===== src/rtl/ahb_wb_pkg.sv =====
// Shared AHB / Wishbone bridge definitions: HTRANS/HRESP encodings, HSIZE codes,
// bridge FSM states and the transfer-legality helper used by both bridge directions.
package ahb_wb_pkg;

  localparam logic [1:0] HTRANS_IDLE   = 2'b00;
  localparam logic [1:0] HTRANS_BUSY   = 2'b01;
  localparam logic [1:0] HTRANS_NONSEQ = 2'b10;
  localparam logic [1:0] HTRANS_SEQ    = 2'b11;

  localparam logic [1:0] HRESP_OKAY  = 2'b00;
  localparam logic [1:0] HRESP_ERROR = 2'b01;
  localparam logic [1:0] HRESP_RETRY = 2'b10;
  localparam logic [1:0] HRESP_SPLIT = 2'b11;

  localparam logic [2:0] HSIZE_BYTE = 3'b000;
  localparam logic [2:0] HSIZE_HALF = 3'b001;
  localparam logic [2:0] HSIZE_WORD = 3'b010;

  typedef enum logic [1:0] {
    ST_IDLE    = 2'd0,
    ST_WB_WAIT = 2'd1,
    ST_ERR1    = 2'd2,
    ST_ERR2    = 2'd3
  } bridge_state_e;

  // Sizes above a word, or addresses not aligned to the size, cannot map to one WB cycle.
  function automatic logic size_legal(input logic [2:0] hsize, input logic [1:0] addr);
    case (hsize)
      HSIZE_BYTE: size_legal = 1'b1;
      HSIZE_HALF: size_legal = ~addr[0];
      HSIZE_WORD: size_legal = (addr == 2'b00);
      default:    size_legal = 1'b0;
    endcase
  endfunction

endpackage


===== src/rtl/ahb_wb_sel_dec.sv =====
// Little-endian byte-lane decode from AHB transfer size and low address bits.
module ahb_wb_sel_dec
  import ahb_wb_pkg::*;
(
  input  logic [2:0] hsize_i,
  input  logic [1:0] addr_i,
  output logic [3:0] sel_o
);

  always_comb begin
    sel_o = 4'b1111;
    case (hsize_i)
      HSIZE_BYTE: sel_o = 4'b0001 << addr_i;
      HSIZE_HALF: sel_o = addr_i[1] ? 4'b1100 : 4'b0011;
      default:    sel_o = 4'b1111;
    endcase
  end

endmodule


===== src/rtl/ahbslv_wbmas_bridge.sv =====
// AHB-Lite slave to Wishbone classic master bridge: one WB cycle per AHB beat.
// Optional WB wait-cycle timeout abort: define AHBSLV_WBMAS_TIMEOUT_EN.
module ahbslv_wbmas_bridge
  import ahb_wb_pkg::*;
#(
  parameter int AWIDTH  = 32,
  parameter int DWIDTH  = 32,
  parameter int TIMEOUT = 255
) (
  input  logic              hclk,
  input  logic              hresetn,
  input  logic              hsel,
  input  logic              hwrite,
  input  logic              hreadyin,
  input  logic [AWIDTH-1:0] haddr,
  input  logic [1:0]        htrans,
  input  logic [2:0]        hsize,
  input  logic [2:0]        hburst,
  input  logic [DWIDTH-1:0] hwdata,
  output logic              hreadyout,
  output logic [1:0]        hresp,
  output logic [DWIDTH-1:0] hrdata,
  output logic [AWIDTH-1:0] adr_o,
  output logic [DWIDTH-1:0] dat_o,
  output logic [3:0]        sel_o,
  output logic              we_o,
  output logic              cyc_o,
  output logic              stb_o,
  input  logic [DWIDTH-1:0] dat_i,
  input  logic              ack_i,
  input  logic              err_i,
  output logic [1:0]        dbg_state_o
);

  bridge_state_e     state_q;
  logic              hreadyout_q;
  logic [1:0]        hresp_q;
  logic [DWIDTH-1:0] hrdata_q;
  logic [AWIDTH-1:0] adr_q;
  logic [3:0]        sel_q;
  logic              we_q;
  logic              cyc_q;
  logic              accept;
  logic              legal;
  logic [3:0]        sel_d;
  logic              unused_inputs;

  // Bursts are split into independent beats, so only the NONSEQ/SEQ distinction matters.
  assign unused_inputs = ^{htrans[0], hburst};

  assign accept = hsel && hreadyin && htrans[1] &&
                  ((state_q == ST_IDLE) || (state_q == ST_ERR2));
  assign legal  = size_legal(hsize, haddr[1:0]);

  ahb_wb_sel_dec u_sel_dec (
    .hsize_i (hsize),
    .addr_i  (haddr[1:0]),
    .sel_o   (sel_d)
  );

`ifdef AHBSLV_WBMAS_TIMEOUT_EN
  localparam int TW = (TIMEOUT < 2) ? 1 : $clog2(TIMEOUT + 1);
  logic [TW-1:0] tmo_q;
`else
  localparam int unused_timeout = TIMEOUT;
`endif

  always_ff @(posedge hclk or negedge hresetn) begin
    if (!hresetn) begin
      state_q     <= ST_IDLE;
      hreadyout_q <= 1'b1;
      hresp_q     <= HRESP_OKAY;
      hrdata_q    <= '0;
      adr_q       <= '0;
      sel_q       <= '0;
      we_q        <= 1'b0;
      cyc_q       <= 1'b0;
`ifdef AHBSLV_WBMAS_TIMEOUT_EN
      tmo_q       <= '0;
`endif
    end else begin
      case (state_q)
        // ERR2 and the OKAY cycle both complete a beat, so the next beat may start there.
        ST_IDLE, ST_ERR2: begin
          if (accept && legal) begin
            state_q     <= ST_WB_WAIT;
            adr_q       <= haddr;
            sel_q       <= sel_d;
            we_q        <= hwrite;
            cyc_q       <= 1'b1;
            hreadyout_q <= 1'b0;
            hresp_q     <= HRESP_OKAY;
`ifdef AHBSLV_WBMAS_TIMEOUT_EN
            tmo_q       <= TW'(TIMEOUT);
`endif
          end else if (accept) begin
            state_q     <= ST_ERR1;
            hreadyout_q <= 1'b0;
            hresp_q     <= HRESP_ERROR;
          end else begin
            state_q     <= ST_IDLE;
            hreadyout_q <= 1'b1;
            hresp_q     <= HRESP_OKAY;
          end
        end
        ST_WB_WAIT: begin
          if (err_i) begin
            state_q <= ST_ERR1;
            cyc_q   <= 1'b0;
            we_q    <= 1'b0;
            hresp_q <= HRESP_ERROR;
          end else if (ack_i) begin
            state_q     <= ST_IDLE;
            cyc_q       <= 1'b0;
            we_q        <= 1'b0;
            hreadyout_q <= 1'b1;
            hresp_q     <= HRESP_OKAY;
            if (!we_q) hrdata_q <= dat_i;
          end
`ifdef AHBSLV_WBMAS_TIMEOUT_EN
          else if ((tmo_q == '0) || (tmo_q == TW'(1))) begin
            state_q <= ST_ERR1;
            cyc_q   <= 1'b0;
            we_q    <= 1'b0;
            hresp_q <= HRESP_ERROR;
          end else begin
            tmo_q <= tmo_q - TW'(1);
          end
`endif
        end
        ST_ERR1: begin
          state_q     <= ST_ERR2;
          hreadyout_q <= 1'b1;
          hresp_q     <= HRESP_ERROR;
        end
        default: begin
          state_q     <= ST_IDLE;
          hreadyout_q <= 1'b1;
          hresp_q     <= HRESP_OKAY;
        end
      endcase
    end
  end

  assign hreadyout   = hreadyout_q;
  assign hresp       = hresp_q;
  assign hrdata      = hrdata_q;
  assign adr_o       = adr_q;
  assign sel_o       = sel_q;
  assign we_o        = we_q;
  assign cyc_o       = cyc_q;
  assign stb_o       = cyc_q;
  // The AHB master holds hwdata stable for the whole data phase.
  assign dat_o       = hwdata;
  assign dbg_state_o = state_q;

endmodule


===== config.mk =====
export PLATFORM = asap7
export DESIGN_NAME = ahbslv_wbmas_bridge
export DESIGN_NICKNAME = d
export VERILOG_FILES = /design/src/rtl/ahb_wb_pkg.sv /design/src/rtl/ahb_wb_sel_dec.sv /design/src/rtl/ahbslv_wbmas_bridge.sv
export SDC_FILE = /design/constraint.sdc
export NUM_CORES = 1
export LEC_CHECK = 0
export BUFFER_PORTS_ARGS = -buffer_cell BUFx4_ASAP7_75t_R
export CAP_MARGIN = 10
export CORE_ASPECT_RATIO = 0.5
export CORE_UTILIZATION = 30
export CORNER = BC
export CTS_BUF_LIST = BUFx16f_ASAP7_75t_R
export CTS_CLUSTER_SIZE = 20
export DETAILED_ROUTE_END_ITERATION = 8
export GPL_TIMING_DRIVEN = 0
export PLACE_DENSITY_LB_ADDON = 0.12
export SETUP_SLACK_MARGIN = 30.0
export SYNTH_ARGS = -nofsm -noshare
export SYNTH_HDL_FRONTEND = slang
export SYNTH_SLANG_ARGS = --single-unit

===== constraint.sdc =====
# times in ps, capacitances in fF
create_clock -name hclk -period 230 [get_ports hclk]
set_input_delay 23 -clock hclk [delete_from_list [all_inputs] [get_ports hclk]]
set_output_delay 23 -clock hclk [all_outputs]
set_load 3 [all_outputs]

After elaboration in Yosys (flattened, before gate mapping)

Cells that the tools add are included.

Register bits after elaboration: 75
Bits of input ports: 111

Equal/unequal tests: 9
Shifts and indexed selects: 1
Mux-type cells: 23
Bitwise operators: 3
Reduce and logical (&&, ||, !) cells: 14

Operators by type and width:

| kind                  | number |
|---|---|
| $pmux W2 S3           | 2 |
| $mux W1               | 10 |
| $mux W2               | 5 |
| $pmux W4 S2           | 1 |
| $ne A2 B2 Y1 const B  | 3 |
| $pmux W1 S3           | 2 |
| $eq A2 B2 Y1 const B  | 2 |
| $logic_and A1 B1 Y1   | 4 |
| $logic_not A2 Y1      | 2 |
| $mux W4               | 1 |
| $pmux W1 S2           | 2 |
| $reduce_and A2 Y1     | 2 |
| $reduce_and A4 Y1     | 1 |
| $shl A1 B2 Y4 const A | 1 |
| $eq A3 B1 Y1 const B  | 1 |
| $eq A3 B2 Y1 const B  | 1 |
| $logic_not A3 Y1      | 1 |
| $ne A3 B3 Y1 const B  | 1 |
| $not A1 Y1            | 3 |
| $reduce_and A3 Y1     | 1 |
| $eq A2 B1 Y1 const B  | 1 |
| $reduce_bool A2 Y1    | 1 |
| $reduce_or A2 Y1      | 1 |
| $logic_or A1 B1 Y1    | 1 |

Logic depth before layout (Yosys ltp)

Gate-level depths: netlist of run 1.

Depth after elaboration: 6
Depth in mapped cells: 6
Gate-level depth less buffers: 4

Cells and area by module

From an unflattened synthesis of run 1, not the netlist that was laid out.

Cell total of the unflattened synthesis: 372
Area total of the unflattened synthesis: 51.890 um^2

Modules (own cells, without submodules):

| module              | instances | cells an instance | area an instance (um^2) | sequential area each (um^2) |
|---|---|---|---|---|
| ahbslv_wbmas_bridge | 1         | 362               | 50.957                  | 27.673 |
| ahb_wb_sel_dec      | 1         | 10                | 0.933                   | 0.000 |

Least setup slack after synthesis of run 1

OpenSTA, ideal clock, no wires.

Path kind: reg2reg
Start: register hresp[0] (netlist name)
End: register hrdata_q[10] (netlist: hrdata[10])
Library setup time: 14.6 ps
Arrival: 165.4 ps
Slack: 50.0 ps
Stages on the path, launching flop included: 7
Period minus slack after synthesis: 180.0 ps
Cells stage by stage: DFFASRHQNx1 > INVx1 > OR5x1 > BUFx6f > BUFx6f > NAND2x1 > OA21x2

RTL lines:

| item                 | line                       | RTL |
|---|---|---|
| to (signal assigned) | ahbslv_wbmas_bridge.sv:118 | `if (!we_q) hrdata_q <= dat_i;` |
| to (decl)            | ahbslv_wbmas_bridge.sv:38  | `logic [DWIDTH-1:0] hrdata_q;` |

Final worst setup path of run 1

Start: register state_q[0] (netlist: dbg_state_o[0])
End: register sel_q[2] (netlist: sel_o[2])

Longest elaborated chain between the ends: 5
Elaborated cells on any way between the ends: 7

Ends and longest elaborated chain:

| item                                             | line                                                 | RTL |
|---|---|---|
| from (decl)                                      | ahbslv_wbmas_bridge.sv:35                            | `bridge_state_e state_q;` |
| from (signal assigned)                           | ahbslv_wbmas_bridge.sv:70                            | `state_q <= ST_IDLE;` |
| from (signal assigned)                           | ahbslv_wbmas_bridge.sv:86                            | `state_q <= ST_WB_WAIT;` |
| from (signal assigned)                           | ahbslv_wbmas_bridge.sv:97                            | `state_q <= ST_ERR1;` |
| $eq A2 B2 Y1 or $logic_not A2 Y1 (tied branches) | ahbslv_wbmas_bridge.sv:52, ahbslv_wbmas_bridge.sv:82 |  |
| $logic_or A1 B1 Y1                               | ahbslv_wbmas_bridge.sv:52                            | `((state_q == ST_IDLE) \|\| (state_q == ST_ERR2));` |
| $logic_and A1 B1 Y1                              | ahbslv_wbmas_bridge.sv:51                            | `assign accept = hsel && hreadyin && htrans[1] &&` |
| $logic_and A1 B1 Y1                              | ahbslv_wbmas_bridge.sv:85                            | `if (accept && legal) begin` |
| $reduce_and A2 Y1 (no line) (*)                  | n/a                                                  |  |
| to (signal assigned)                             | ahbslv_wbmas_bridge.sv:88                            | `sel_q <= sel_d;` |
| to (decl)                                        | ahbslv_wbmas_bridge.sv:40                            | `logic [3:0] sel_q;` |

Every way passes the cells marked *; elsewhere a longest branch is shown, timed or not.
A chain may end at the register's enable or synchronous reset.

==> summary.md, run 1 <==
| Metric | Value |
|---|---|
| Worst-path maximum fanout | `10` |
| Total iterations of the first detailed-routing run | `2` |
| Delay of the slowest cell on the worst path | `52 ps` |
| Initial core utilization | `31.3%` |
| Cell with the largest stage delay on the worst path | `DFFASRHQNx1_ASAP7_75t_R` |
| Total Die Area | `231 um2` |
| Syn Inst Count | `371` |
| Cell chosen for the clock root | `BUFx16f_ASAP7_75t_R` |
| Sequential area share after synthesis | `53.8%` |
| Power share of the clock group | `19.8%` |
| Count of buffer and inverter cells on the critical path | `2` |
| Launching element type of the critical path | `register` |
| WP data arrival | `222 ps` |
| Headroom to the max-slew limit | `50.4%` |
| Fraction of power consumed by sequential logic | `33.0%` |
| Area share of the largest cell type after synthesis | `53.8%` |
| Overall routing resource usage | `6.88%` |
| DRC violation total after the first TritonRoute iteration | `57` |
| Worst hold path class | `in -> async` |
| Hold Vio Cnt, Final | `0` |
| Cell occurring most often along the worst timing path | `BUFx3_ASAP7_75t_R` |
| Final cell count without fillers | `706` |
| Post-CTS Setup Inserts | `0` |
| Via-per-instance ratio | `5.76` |
| Global-route wire length before repair | `2.00 mm` |
| Switching share of total power | `32.3%` |
| Final period util | `82.2%` |
| Synth top cells by count | `INVx1_ASAP7_75t_R (78), DFFASRHQNx1_ASAP7_75t_R (73), OA21x2_ASAP7_75t_R (72)` |
| Area contributors post-synth | `DFFASRHQNx1_ASAP7_75t_R (54%), OA21x2_ASAP7_75t_R (14%), INVx1_ASAP7_75t_R (6.6%)` |
| M3 wirelength from detailed routing | `547 um` |
| Floorplan core area | `165 um2` |
| Power share of the combinational group | `47.2%` |
| Ports | `219` |
| Routed wirelength normalized by instance count | `1.83 um` |
| Time the final worst path needs with I/O delays and setup | `189 ps` |
| Final Hold Slack | `5.32 ps` |
| Fillcell total | `925` |
| Pwr Density | `37900 nW/um2` |
| Final Total Pwr | `2.97 mW` |
| Final design utilization | `47.6%` |
| CTS tree | `done` |
| Level count of the clock H-tree | `3` |
| Wirelength, routed | `1.29 mm` |
| Global placer's final weighted congestion | `0.528` |
| Cell total after placement | `690` |
| Via Count | `4068` |
| HPWL Detailed | `996 um` |
| Die boundary height | `11.3 um` |
| Max IR drop VDD | `9720 uV` |
| Num rows | `33` |
| Clock transition at the registers of the reported paths | `10 ps` |
| Number of storage elements in the synthesis netlist | `73` |
| Pin count of the biggest net entering global routing | `74` |
| Result of the run | `completed` |
| Share of flip-flops with an asynchronous set or reset after synthesis | `100%` |
| Max-cap violations | `0` |
| Final number of setup-violating endpoints | `0` |
| Final count of pins violating max slew | `0` |
| Net switching power | `957 uW` |
| Remaining design rule violation count | `0` |
| Most common cell in the netlist | `INVx1_ASAP7_75t_R` |
| Cell leakage power | `44.0 nW` |
| Distinct cells, synth | `21` |
| Leading register cell type out of synthesis | `DFFASRHQNx1_ASAP7_75t_R` |
| Cell breakdown of the critical path | `XNOR2x1 -> NAND2x1 -> BUFx3 -> BUFx3 -> OR5x1 -> OA21x2` |
| Biggest area consumer among synthesized cells | `DFFASRHQNx1_ASAP7_75t_R` |
| Count of antenna-violating nets left after detailed routing | `0` |
| Via count of the first global-routing pass | `4159` |
| Warnings from Yosys | `1` |
| Final net count | `746` |
| Resized Gates After CTS | `0` |
| Crit-path leading delay family | `flip-flops` |
| Area added between synthesis and finish | `52.3%` |
| Least-Margin Pin Slew | `159 ps` |
| CP Capture Type | `register` |
| Bufs on Longest Clock Path | `2` |
| Internal power | `2.01 mW` |
| Quantity of I/O buffers inserted on ports | `181` |
| Number of buffers created by CTS | `9` |
| Highest attainable clock frequency | `5.29 GHz` |
| Count of antenna diodes in the layout | `0` |
| Latest clock arrival within the worst-skew pair | `37 ps` |
| Topmost layer with routed signal wires | `M5` |
| M4 wirelength from detailed routing | `173 um` |
| Clk_skew | `2.42 ps` |
| Clock sinks | `73` |
| Hold bufs inserted after CTS | `0` |
| Setup repair after global routing missed its margin | `false` |
| Chip width | `20.5 um` |
| Total global routing overflow | `0` |
| Netlist area before placement | `51.4 um2` |
| Aggregate negative setup slack | `0 ps` |
| Crit path kind | `reg -> reg` |
| Proportion of layout cells with a drive suffix above 1 | `51.2%` |
| Wire length the detailed router placed on M2 | `475 um` |
| Post-synthesis area per instance | `0.139 um2` |
| Required time worst endpoint | `263 ps` |
final cells by class:
class,instances,area [um2],share of cell area (%)
sequential,73,27.7,35.3
timing repair buffer,181,18.5,23.6
multi-input combinational,164,15.8,20.1
buffer,54,4.49,5.73
inverter,78,3.41,4.36
tie,74,3.24,4.13
clock buffer,9,2.89,3.69
tap,66,1.92,2.46
clock inverter,7,0.481,0.614
flip-flops by register name, summed over array words and instances (netlist names):
name and cells:
we_o 1, sel_o 4, cyc_o 1, dbg_state_o 1, hresp 1, hreadyout 1
hrdata 32, adr_o 32
power by group through the flow:
stage	Sequential (mW)	Combinational, mW	Clock [mW]
6_report	0.980	1.40	0.586
5_1_grt	0.994	1.46	0.610
4_1_cts	0.981	1.42	0.595
3_5_place_dp	0.988	1.41	0
3_3_place_gp	0.987	1.41	0
2_1_floorplan	0.975	0.838	0
path summary, 6_finish.rpt:
path	to	slack [ps]	from	cells past startpoint
min in group hclk	hrdata[13]	6	dat_i[13]	2
min	adr_o[7]	5	hresetn	1
max reg2reg	sel_o[2]	41	dbg_state_o[0]	6
max	sel_o[2]	41	dbg_state_o[0]	6
max in group asynchronous	hreadyout	156	hresetn	1
min reg2reg	hrdata[18]	48	hrdata[18]	2
layer usage:
layer,GRT usage [%],vias up
M5,3.09,0
M1,-,1564
M2,13.9,2133
M4,4.48,103
M3,12.6,268
M6,0,0
M7,0,-
layout by cell type (no fill, tap or decap), types with 6 or more instances in the layout:
master,instances
BUFx3_ASAP7_75t_R,8
BUFx4_ASAP7_75t_R,181
OA21x2_ASAP7_75t_R,72
NAND2x1_ASAP7_75t_R,34
OR3x1_ASAP7_75t_R,36
BUFx16f_ASAP7_75t_R,9
DFFASRHQNx1_ASAP7_75t_R,73
INVx1_ASAP7_75t_R,79
TIEHIx1_ASAP7_75t_R,73
BUFx6f_ASAP7_75t_R,6
BUFx2_ASAP7_75t_R,40
kinds of logic (layout without fill, tap and decap cells):
logic type	after synthesis	count (layout)	share of synthesized area [%]
AO/OA/AOI/OAI	81	81	16.2
XOR/XNOR	1	1	0.340
buffers and inverters	132	329	15.4
flip-flops	73	73	53.8
other	2	74	0.170
AND/OR/NAND/NOR	82	82	14.1
through the flow:
step / worst slack [ps] / area [um2]
final: 40.9 / 78.3
after CTS: 41.7 / 78.3
after floorplan: 50.0 / 54.6
after global routing: 35.7 / 78.3
after detailed placement: 42.8 / 75.0
after global placement: 42.5 / 75.0
Power figures use the tool's default switching activity.
==> run 2, diff against run 1 <==
--- a/config.mk
+++ b/config.mk
@@ -5,6 +5,7 @@
 export SDC_FILE = /design/constraint.sdc
 export NUM_CORES = 1
 export LEC_CHECK = 0
+export ABC_AREA = 1
 export BUFFER_PORTS_ARGS = -buffer_cell BUFx4_ASAP7_75t_R
 export CAP_MARGIN = 10
 export CORE_ASPECT_RATIO = 0.5
==> constraint.sdc (replaced) <==
# times in ps, capacitances in fF
create_clock -name hclk -period 155 [get_ports hclk]
set_input_delay 15.5 -clock hclk [delete_from_list [all_inputs] [get_ports hclk]]
set_output_delay 15.5 -clock hclk [all_outputs]
set_load 3 [all_outputs]
==> run 2 against run 1 <==
Compared with the run above:
- the run now ends with negative hold slack, negative setup slack unresolved
- synthesized area up 14%
- die area up 12%
- combinational power up 110%
- fmax increased by 8.1%
- sequential share of layout area shrank 8.4 points
- global-route usage is 0.096 points higher
- final cell count is 32% higher
- non-clock buffer count is 170 higher
- worst hold slack lost 9.8 ps
- critical path type unchanged
- largest cell class is now buffers
- highest routed layer unchanged
==> summary.md, run 2 <==
| Metric | Value |
|---|---|
| Beginning of the critical path | `dbg_state_o[0]` |
| Most common cell in the netlist | `NAND2x1_ASAP7_75t_R` |
| Remaining design rule violation count | `0` |
| Fraction of power consumed by sequential logic | `25.8%` |
| HPWL Detailed | `1.03 mm` |
| Num rows | `36` |
| Chip width | `21.7 um` |
| Count of antenna-violating nets left after detailed routing | `0` |
| WP data arrival | `197 ps` |
| Internal power | `3.37 mW` |
| Level count of the clock H-tree | `3` |
| Area added between synthesis and finish | `76.2%` |
| Least-Margin Pin Slew | `172 ps` |
| Result of the run | `finished with violations` |
| Startpoint of the lowest-slack register-to-register path | `dbg_state_o[0]` |
| Bufs on Longest Clock Path | `2` |
| Total global routing overflow | `0` |
| Via Count | `4852` |
| Leading register cell type out of synthesis | `DFFASRHQNx1_ASAP7_75t_R` |
| Clock transition at the registers of the reported paths | `10 ps` |
| Area share of the largest cell type after synthesis | `47.4%` |
| Final number of setup-violating endpoints | `73` |
| Number of cell instances on the worst register-to-register path | `7` |
| Failing checks | `negative hold slack, negative setup slack` |
| Final count of pins violating max slew | `0` |
| Floorplan core area | `191 um2` |
| Launching element type of the critical path | `register` |
| Overall routing resource usage | `6.97%` |
| R2r setup slk | `-20 ps` |
| Number of buffers created by CTS | `9` |
| Time the final worst path needs with I/O delays and setup | `175 ps` |
| Netlist area before placement | `58.4 um2` |
| Global-route wire length before repair | `2.28 mm` |
| Headroom to the max-slew limit | `46.1%` |
| Count of antenna diodes in the layout | `0` |
| Final Hold Slack | `-4.45 ps` |
| Via count of the first global-routing pass | `4881` |
| Worst Setup Slack, final | `-20.0 ps` |
| Total iterations of the first detailed-routing run | `3` |
| Leading cell types in the layout, fill and taps excluded | `BUFx4_ASAP7_75t_R (108), BUFx3_ASAP7_75t_R (104), NAND2x1_ASAP7_75t_R (99), BUFx2_ASAP7_75t_R (99)` |
| Cell leakage power | `67.7 nW` |
| Proportion of layout cells with a drive suffix above 1 | `61.7%` |
| Clk_skew | `3.32 ps` |
| Share of flip-flops with an asynchronous set or reset after synthesis | `100%` |
| Required time worst endpoint | `177 ps` |
| Initial core utilization | `30.6%` |
| Quantity of I/O buffers inserted on ports | `178` |
| DRC violation total after the first TritonRoute iteration | `53` |
| Power share of the combinational group | `57.6%` |
| Sequential area share after synthesis | `47.4%` |
| Total Die Area | `258 um2` |
| Post-synthesis area per instance | `0.140 um2` |
| Worst-path maximum fanout | `10` |
| Wirelength, routed | `1.44 mm` |
| Wire length the detailed router placed on M2 | `568 um` |
| Routed wirelength normalized by instance count | `1.54 um` |
| Clock sinks | `73` |
| Final net count | `965` |
| Distinct cells, synth | `23` |
| Switching share of total power | `33.7%` |
| Cell chosen for the clock root | `BUFx16f_ASAP7_75t_R` |
| Pin count of the biggest net entering global routing | `74` |
| Ports | `219` |
| CP Capture Type | `register` |
| Most common library cell in the layout ignoring fill and taps | `BUFx4_ASAP7_75t_R` |
| Net switching power | `1.72 mW` |
| Setup repair after global routing missed its margin | `true` |
| M3 wirelength from detailed routing | `648 um` |
| Area contributors post-synth | `DFFASRHQNx1_ASAP7_75t_R (47%), NAND2x1_ASAP7_75t_R (16%), NAND2x2_ASAP7_75t_R (10%)` |
| Global placer's final weighted congestion | `0.524` |
| Syn Inst Count | `418` |
| Highest attainable clock frequency | `5.71 GHz` |
| Max-cap violations | `0` |
| Pre-CTS setup slack | `-25.7 ps` |
| Pwr Density | `49400 nW/um2` |
| Power share of the clock group | `16.7%` |
| Die boundary height | `11.9 um` |
| Biggest area consumer among synthesized cells | `DFFASRHQNx1_ASAP7_75t_R` |
| Max IR drop VDD | `11800 uV` |
| Capture point of the worst reg-to-reg path | `hrdata[26]` |
| Via-per-instance ratio | `5.21` |
| Final Total Pwr | `5.09 mW` |
| Latest clock arrival within the worst-skew pair | `38 ps` |
| Final period util | `113%` |
| Crit path kind | `reg -> reg` |
| M4 wirelength from detailed routing | `131 um` |
| CTS tree | `done` |
| Worst hold path class | `in -> async` |
| Warnings from Yosys | `1` |
| Synth top cells by count | `NAND2x1_ASAP7_75t_R (107), INVx1_ASAP7_75t_R (78), DFFASRHQNx1_ASAP7_75t_R (73)` |
| Hold Vio Cnt, Final | `2` |
| Number of storage elements in the synthesis netlist | `73` |
| Worst Setup EP | `hrdata[26]` |
-- run 2: changes by cell type in the layout (fill, tap and decap cells not counted), moves of 38 or more --
cell and change:
NAND2x1_ASAP7_75t_R +65, NAND2x2_ASAP7_75t_R +51, BUFx2_ASAP7_75t_R +59, BUFx4f_ASAP7_75t_R +68, OA21x2_ASAP7_75t_R -38, BUFx3_ASAP7_75t_R +96
BUFx4_ASAP7_75t_R -73
-- run 2: per-stage QoR --
stage | util [%] | instance area (um2) | setup TNS [ps] | instances
final | 53.9 | 103 | -1171 | 931
after global routing | 53.9 | 103 | -1563 | 931
after CTS | 52.1 | 99.6 | -1102 | 904
after detailed placement | 43.3 | 82.8 | -1450 | 740
after global placement | 43.3 | 82.8 | -1459 | 740
after floorplan | - | 62.5 | -780 | 490
-- run 2: timing repair --
| item | 4_1_cts | 5_1_grt |
|---|---|---|
| cloned | 6 | 2 |
| endpoints found under the setup margin | 147 | 127 |
| endpoints found under the hold margin | 65 | 0 |
| hold buffers | 65 | 0 |
| pin swaps | 15 | 3 |
| gates resized for setup | 77 | 47 |
| setup buffers | 77 | 25 |
-- run 2: cell type report --
type | instances | area, um2
Timing Repair Buffer | 352 | 34.3
Fill cell | 1076 | 88.1
Sequential cell | 73 | 27.7
Buffer | 53 | 5.60
Inverter | 79 | 3.81
Tie cell | 74 | 3.24
Clock inverter | 7 | 0.365
Clock buffer | 9 | 2.89
Multi-Input combinational cell | 212 | 23.0
Tap cell | 72 | 2.10
-- run 2: cells by family (layout without fill, tap and decap cells) --
kind of cell,after synthesis,after routing,synth area share [%]
DFF,73,73,47.4
buffers and inverters,132,500,14.2
AOI/OAI and AO/OA,47,47,8.44
other,2,74,0.150
xor gates and xnor gates,2,2,0.599
and+or+nand+nor,162,163,29.3
-- run 2: worst min-delay path by stage --
stage / startpoint / endpoint / slack [ps]
after global placement: haddr[15] / adr_o[15] / 33
after CTS: err_i / cyc_o / 2
final: hresetn / hrdata[21] / -4
after global routing: hresetn / hrdata[21] / -0.9
after floorplan: hresetn / hreadyout / -10
after detailed placement: haddr[14] / adr_o[14] / 33
-- run 2: critical path: stages, from the launching register on --
cell                     delay, ps
DFFASRHQNx1_ASAP7_75t_R         42
BUFx6f_ASAP7_75t_R              15
BUFx3_ASAP7_75t_R               16
NOR2x2_ASAP7_75t_R              12
NAND2x2_ASAP7_75t_R             20
BUFx3_ASAP7_75t_R               18
BUFx6f_ASAP7_75t_R              14
OA21x2_ASAP7_75t_R              16
-- run 2: layer usage --
metal	track usage [%]	up-vias	part of all wire (%)
M7	0	-	0
M6	0	0	0
M5	2.42	0	6.2
M4	3.74	125	9.1
M3	13.4	275	45
M2	14.7	2480	39
M1	-	1972	-
-- run 2: power by group through the flow --
stage	clock network [mW]	registers [mW]	logic [mW]
CTS	0.860	1.31	2.77
floorplan	0	1.31	1.38
detailed placement	0	1.33	2.16
global route	0.884	1.33	3.05
finish	0.847	1.31	2.93
global placement	0	1.33	2.15
==> run 3, diff against run 2 <==
--- a/config.mk
+++ b/config.mk
@@ -5,7 +5,6 @@
 export SDC_FILE = /design/constraint.sdc
 export NUM_CORES = 1
 export LEC_CHECK = 0
-export ABC_AREA = 1
 export BUFFER_PORTS_ARGS = -buffer_cell BUFx4_ASAP7_75t_R
 export CAP_MARGIN = 10
 export CORE_ASPECT_RATIO = 0.5
==> run 3 against run 2 <==
Compared with the run above:
- the run still ends with negative hold slack, negative setup slack unresolved
- design area fell by 12%
- sequential share of layout area increased by 3.7 points
- first-iteration DRC count increased by 70%
- clock skew is 1.4 ps lower
- core utilization increased by 1.1 points
- sequential power up 9%
- non-clock buffer count is 81 lower
- fmax shrank 1.3%
- register-to-register slack worse by 2 ps
- global-route usage increased by 0.49 points
- largest power group unchanged
==> summary.md, run 3 (synthesis gave the netlist of run 1 again) <==
| Metric | Value |
|---|---|
| Result of the run | `finished with violations` |
| Failing checks | `negative hold slack, negative setup slack` |
| Count of antenna-violating nets left after detailed routing | `0` |
| R2r setup slk | `-22 ps` |
| Pin count of the biggest net entering global routing | `74` |
| Number of cell instances on the worst register-to-register path | `6` |
| Final count of pins violating max slew | `0` |
| Final period util | `114%` |
| Number of buffers created by CTS | `9` |
| Setup repair after global routing missed its margin | `true` |
| Floorplan core area | `165 um2` |
| Cell breakdown of the critical path | `INVx1 -> OR5x1 -> BUFx6f -> BUFx12f -> NAND2x2 -> OA21x2` |
| Routed wirelength normalized by instance count | `1.78 um` |
| Cell total after placement | `690` |
| Clk_skew | `1.90 ps` |
| Time the final worst path needs with I/O delays and setup | `177 ps` |
| Pwr Density | `55200 nW/um2` |
| Count of antenna diodes in the layout | `0` |
| Cell chosen for the clock root | `BUFx16f_ASAP7_75t_R` |
| Num rows | `33` |
| Global-route wire length before repair | `2.17 mm` |
| Count of buffer and inverter cells on the critical path | `3` |
| Hold Vio Cnt, Final | `7` |
| Total iterations of the first detailed-routing run | `3` |
| Wirelength, routed | `1.42 mm` |
| M3 wirelength from detailed routing | `614 um` |
| Global placer's final weighted congestion | `0.540` |
| Critical Path Stages | `6` |
| Final non-filler cell area | `90.4 um2` |
| Launching element type of the critical path | `register` |
| Max IR drop VDD | `11900 uV` |
| Worst-path maximum fanout | `8` |
| Final Hold Slack | `-13.3 ps` |
| WP data arrival | `199 ps` |
| Cell with the largest stage delay on the worst path | `DFFASRHQNx1_ASAP7_75t_R` |
| Area added between synthesis and finish | `75.8%` |
| Final number of setup-violating endpoints | `73` |
| Remaining design rule violation count | `0` |
| Ports | `219` |
| Delay of the slowest cell on the worst path | `44 ps` |
| Headroom to the max-slew limit | `36.4%` |
| Cell leakage power | `58.4 nW` |
| Via-per-instance ratio | `5.68` |
| Area taken by flip-flops and latches | `27.7 um2` |
| Multi-input logic area | `16.9 um2` |
| Bufs on Longest Clock Path | `2` |
| Level count of the clock H-tree | `3` |
| Clock sinks | `73` |
| Leading cell types in the layout, fill and taps excluded | `BUFx4_ASAP7_75t_R (120), INVx1_ASAP7_75t_R (76), DFFASRHQNx1_ASAP7_75t_R (73), TIEHIx1_ASAP7_75t_R (73), OA21x2_ASAP7_75t_R (72)` |
| Via Count | `4516` |
| Die boundary height | `11.3 um` |
| Fillcell total | `916` |
| Clock transition at the registers of the reported paths | `9 ps` |
| Startpoint of the lowest-slack register-to-register path | `we_o` |
| HPWL Detailed | `995 um` |
| Highest attainable clock frequency | `5.64 GHz` |
| M4 wirelength from detailed routing | `188 um` |
| Required time worst endpoint | `177 ps` |
| CP Capture Type | `register` |
| Total Die Area | `231 um2` |
| Capture point of the worst reg-to-reg path | `hrdata[9]` |
| Total global routing overflow | `0` |
| Least-Margin Pin Slew | `203 ps` |
| Latest clock arrival within the worst-skew pair | `36 ps` |
| Final cell count without fillers | `795` |
| Wire length the detailed router placed on M2 | `526 um` |
| CTS tree | `done` |
| Most common library cell in the layout ignoring fill and taps | `BUFx4_ASAP7_75t_R` |
| DRC violation total after the first TritonRoute iteration | `90` |
| Overall routing resource usage | `7.46%` |
| Worst hold path class | `in -> async` |
| Worst Setup Slack, final | `-22.2 ps` |
| Crit path kind | `reg -> reg` |
| Quantity of I/O buffers inserted on ports | `181` |
| Placed standard-cell area | `75.8 um2` |
| Chip width | `20.5 um` |
| Via count of the first global-routing pass | `4491` |
| Final net count | `835` |
| Initial core utilization | `31.3%` |
| Proportion of layout cells with a drive suffix above 1 | `60.2%` |
| Max-cap violations | `0` |
| Crit-path leading delay family | `buffers and inverters` |
| Final design utilization | `55.0%` |
## run 3: cell types whose count changed in the layout (fill, tap and decap cells not counted), moves of 4 or more
| cell | before | now |
|---|---|---|
| NAND2x1_ASAP7_75t_R | 99 | 15 |
| BUFx3_ASAP7_75t_R | 104 | 46 |
| OA21x2_ASAP7_75t_R | 34 | 72 |
| OR3x1_ASAP7_75t_R | 0 | 36 |
| BUFx2_ASAP7_75t_R | 99 | 66 |
| NAND2x2_ASAP7_75t_R | 51 | 19 |
| INVx2_ASAP7_75t_R | 26 | 4 |
| INVx1_ASAP7_75t_R | 59 | 76 |
| BUFx4_ASAP7_75t_R | 108 | 120 |
| BUFx4f_ASAP7_75t_R | 68 | 57 |
| OAI21x1_ASAP7_75t_R | 8 | 0 |
| BUFx6f_ASAP7_75t_R | 19 | 26 |
| NAND3x1_ASAP7_75t_R | 4 | 0 |
## run 3: metal layers
layer	GRT usage [%]	share of wire, %
M7	0	0
M4	4.38	13
M5	3.01	6.1
M3	13.7	43
M2	15.9	37
M6	0	0
## run 3: what timing repair did
action / CTS / global route
gates resized for setup: 69 / 63
pin swaps: 17 / 10
endpoints found under the hold margin: 32 / 0
gates cloned: 6 / 2
hold buffers: 32 / 0
setup buffers: 35 / 14
endpoints found under the setup margin: 113 / 118
## run 3: how the worst max path moves through the flow
stage                   from    endpoint  slack (ps)
floorplan           hresp[0]  hrdata[10]         -18
global placement    hresp[0]   hrdata[9]         -24
detailed placement  hresp[0]   hrdata[9]         -24
CTS                 hresp[0]    sel_o[3]         -21
global route            we_o   hrdata[9]         -28
finish                  we_o   hrdata[9]         -22
## run 3: layout make-up
cell class | instances | area share, %
clock buffer | 9 | 3.19
sequential | 73 | 30.6
clock inverter | 7 | 0.516
timing repair buffer | 270 | 30.9
multi-input combinational | 164 | 18.7
tap | 66 | 2.13
inverter | 78 | 3.85
tie | 74 | 3.58
buffer | 54 | 6.55
## run 3: metrics by stage
| step | worst slack, ps | power [mW] | TNS (ps) |
|---|---|---|---|
| finish | -22.2 | 4.99 | -1324 |
| global route | -27.7 | 5.15 | -1737 |
| CTS | -21.1 | 4.80 | -1288 |
| detailed placement | -24.4 | 3.58 | -1203 |
| global placement | -23.5 | 3.58 | -1150 |
| floorplan | -18.2 | 2.71 | -681 |
## run 3: report_power, final
| part | switching [mW] | internal (mW) | leakage (nW) |
|---|---|---|---|
| Clock | 0.327 | 0.545 | 3.23 |
| Sequential | 0.167 | 1.27 | 8.77 |
| Combinational | 1.12 | 1.57 | 46.4 |
| Total | 1.61 | 3.38 | 58.4 |
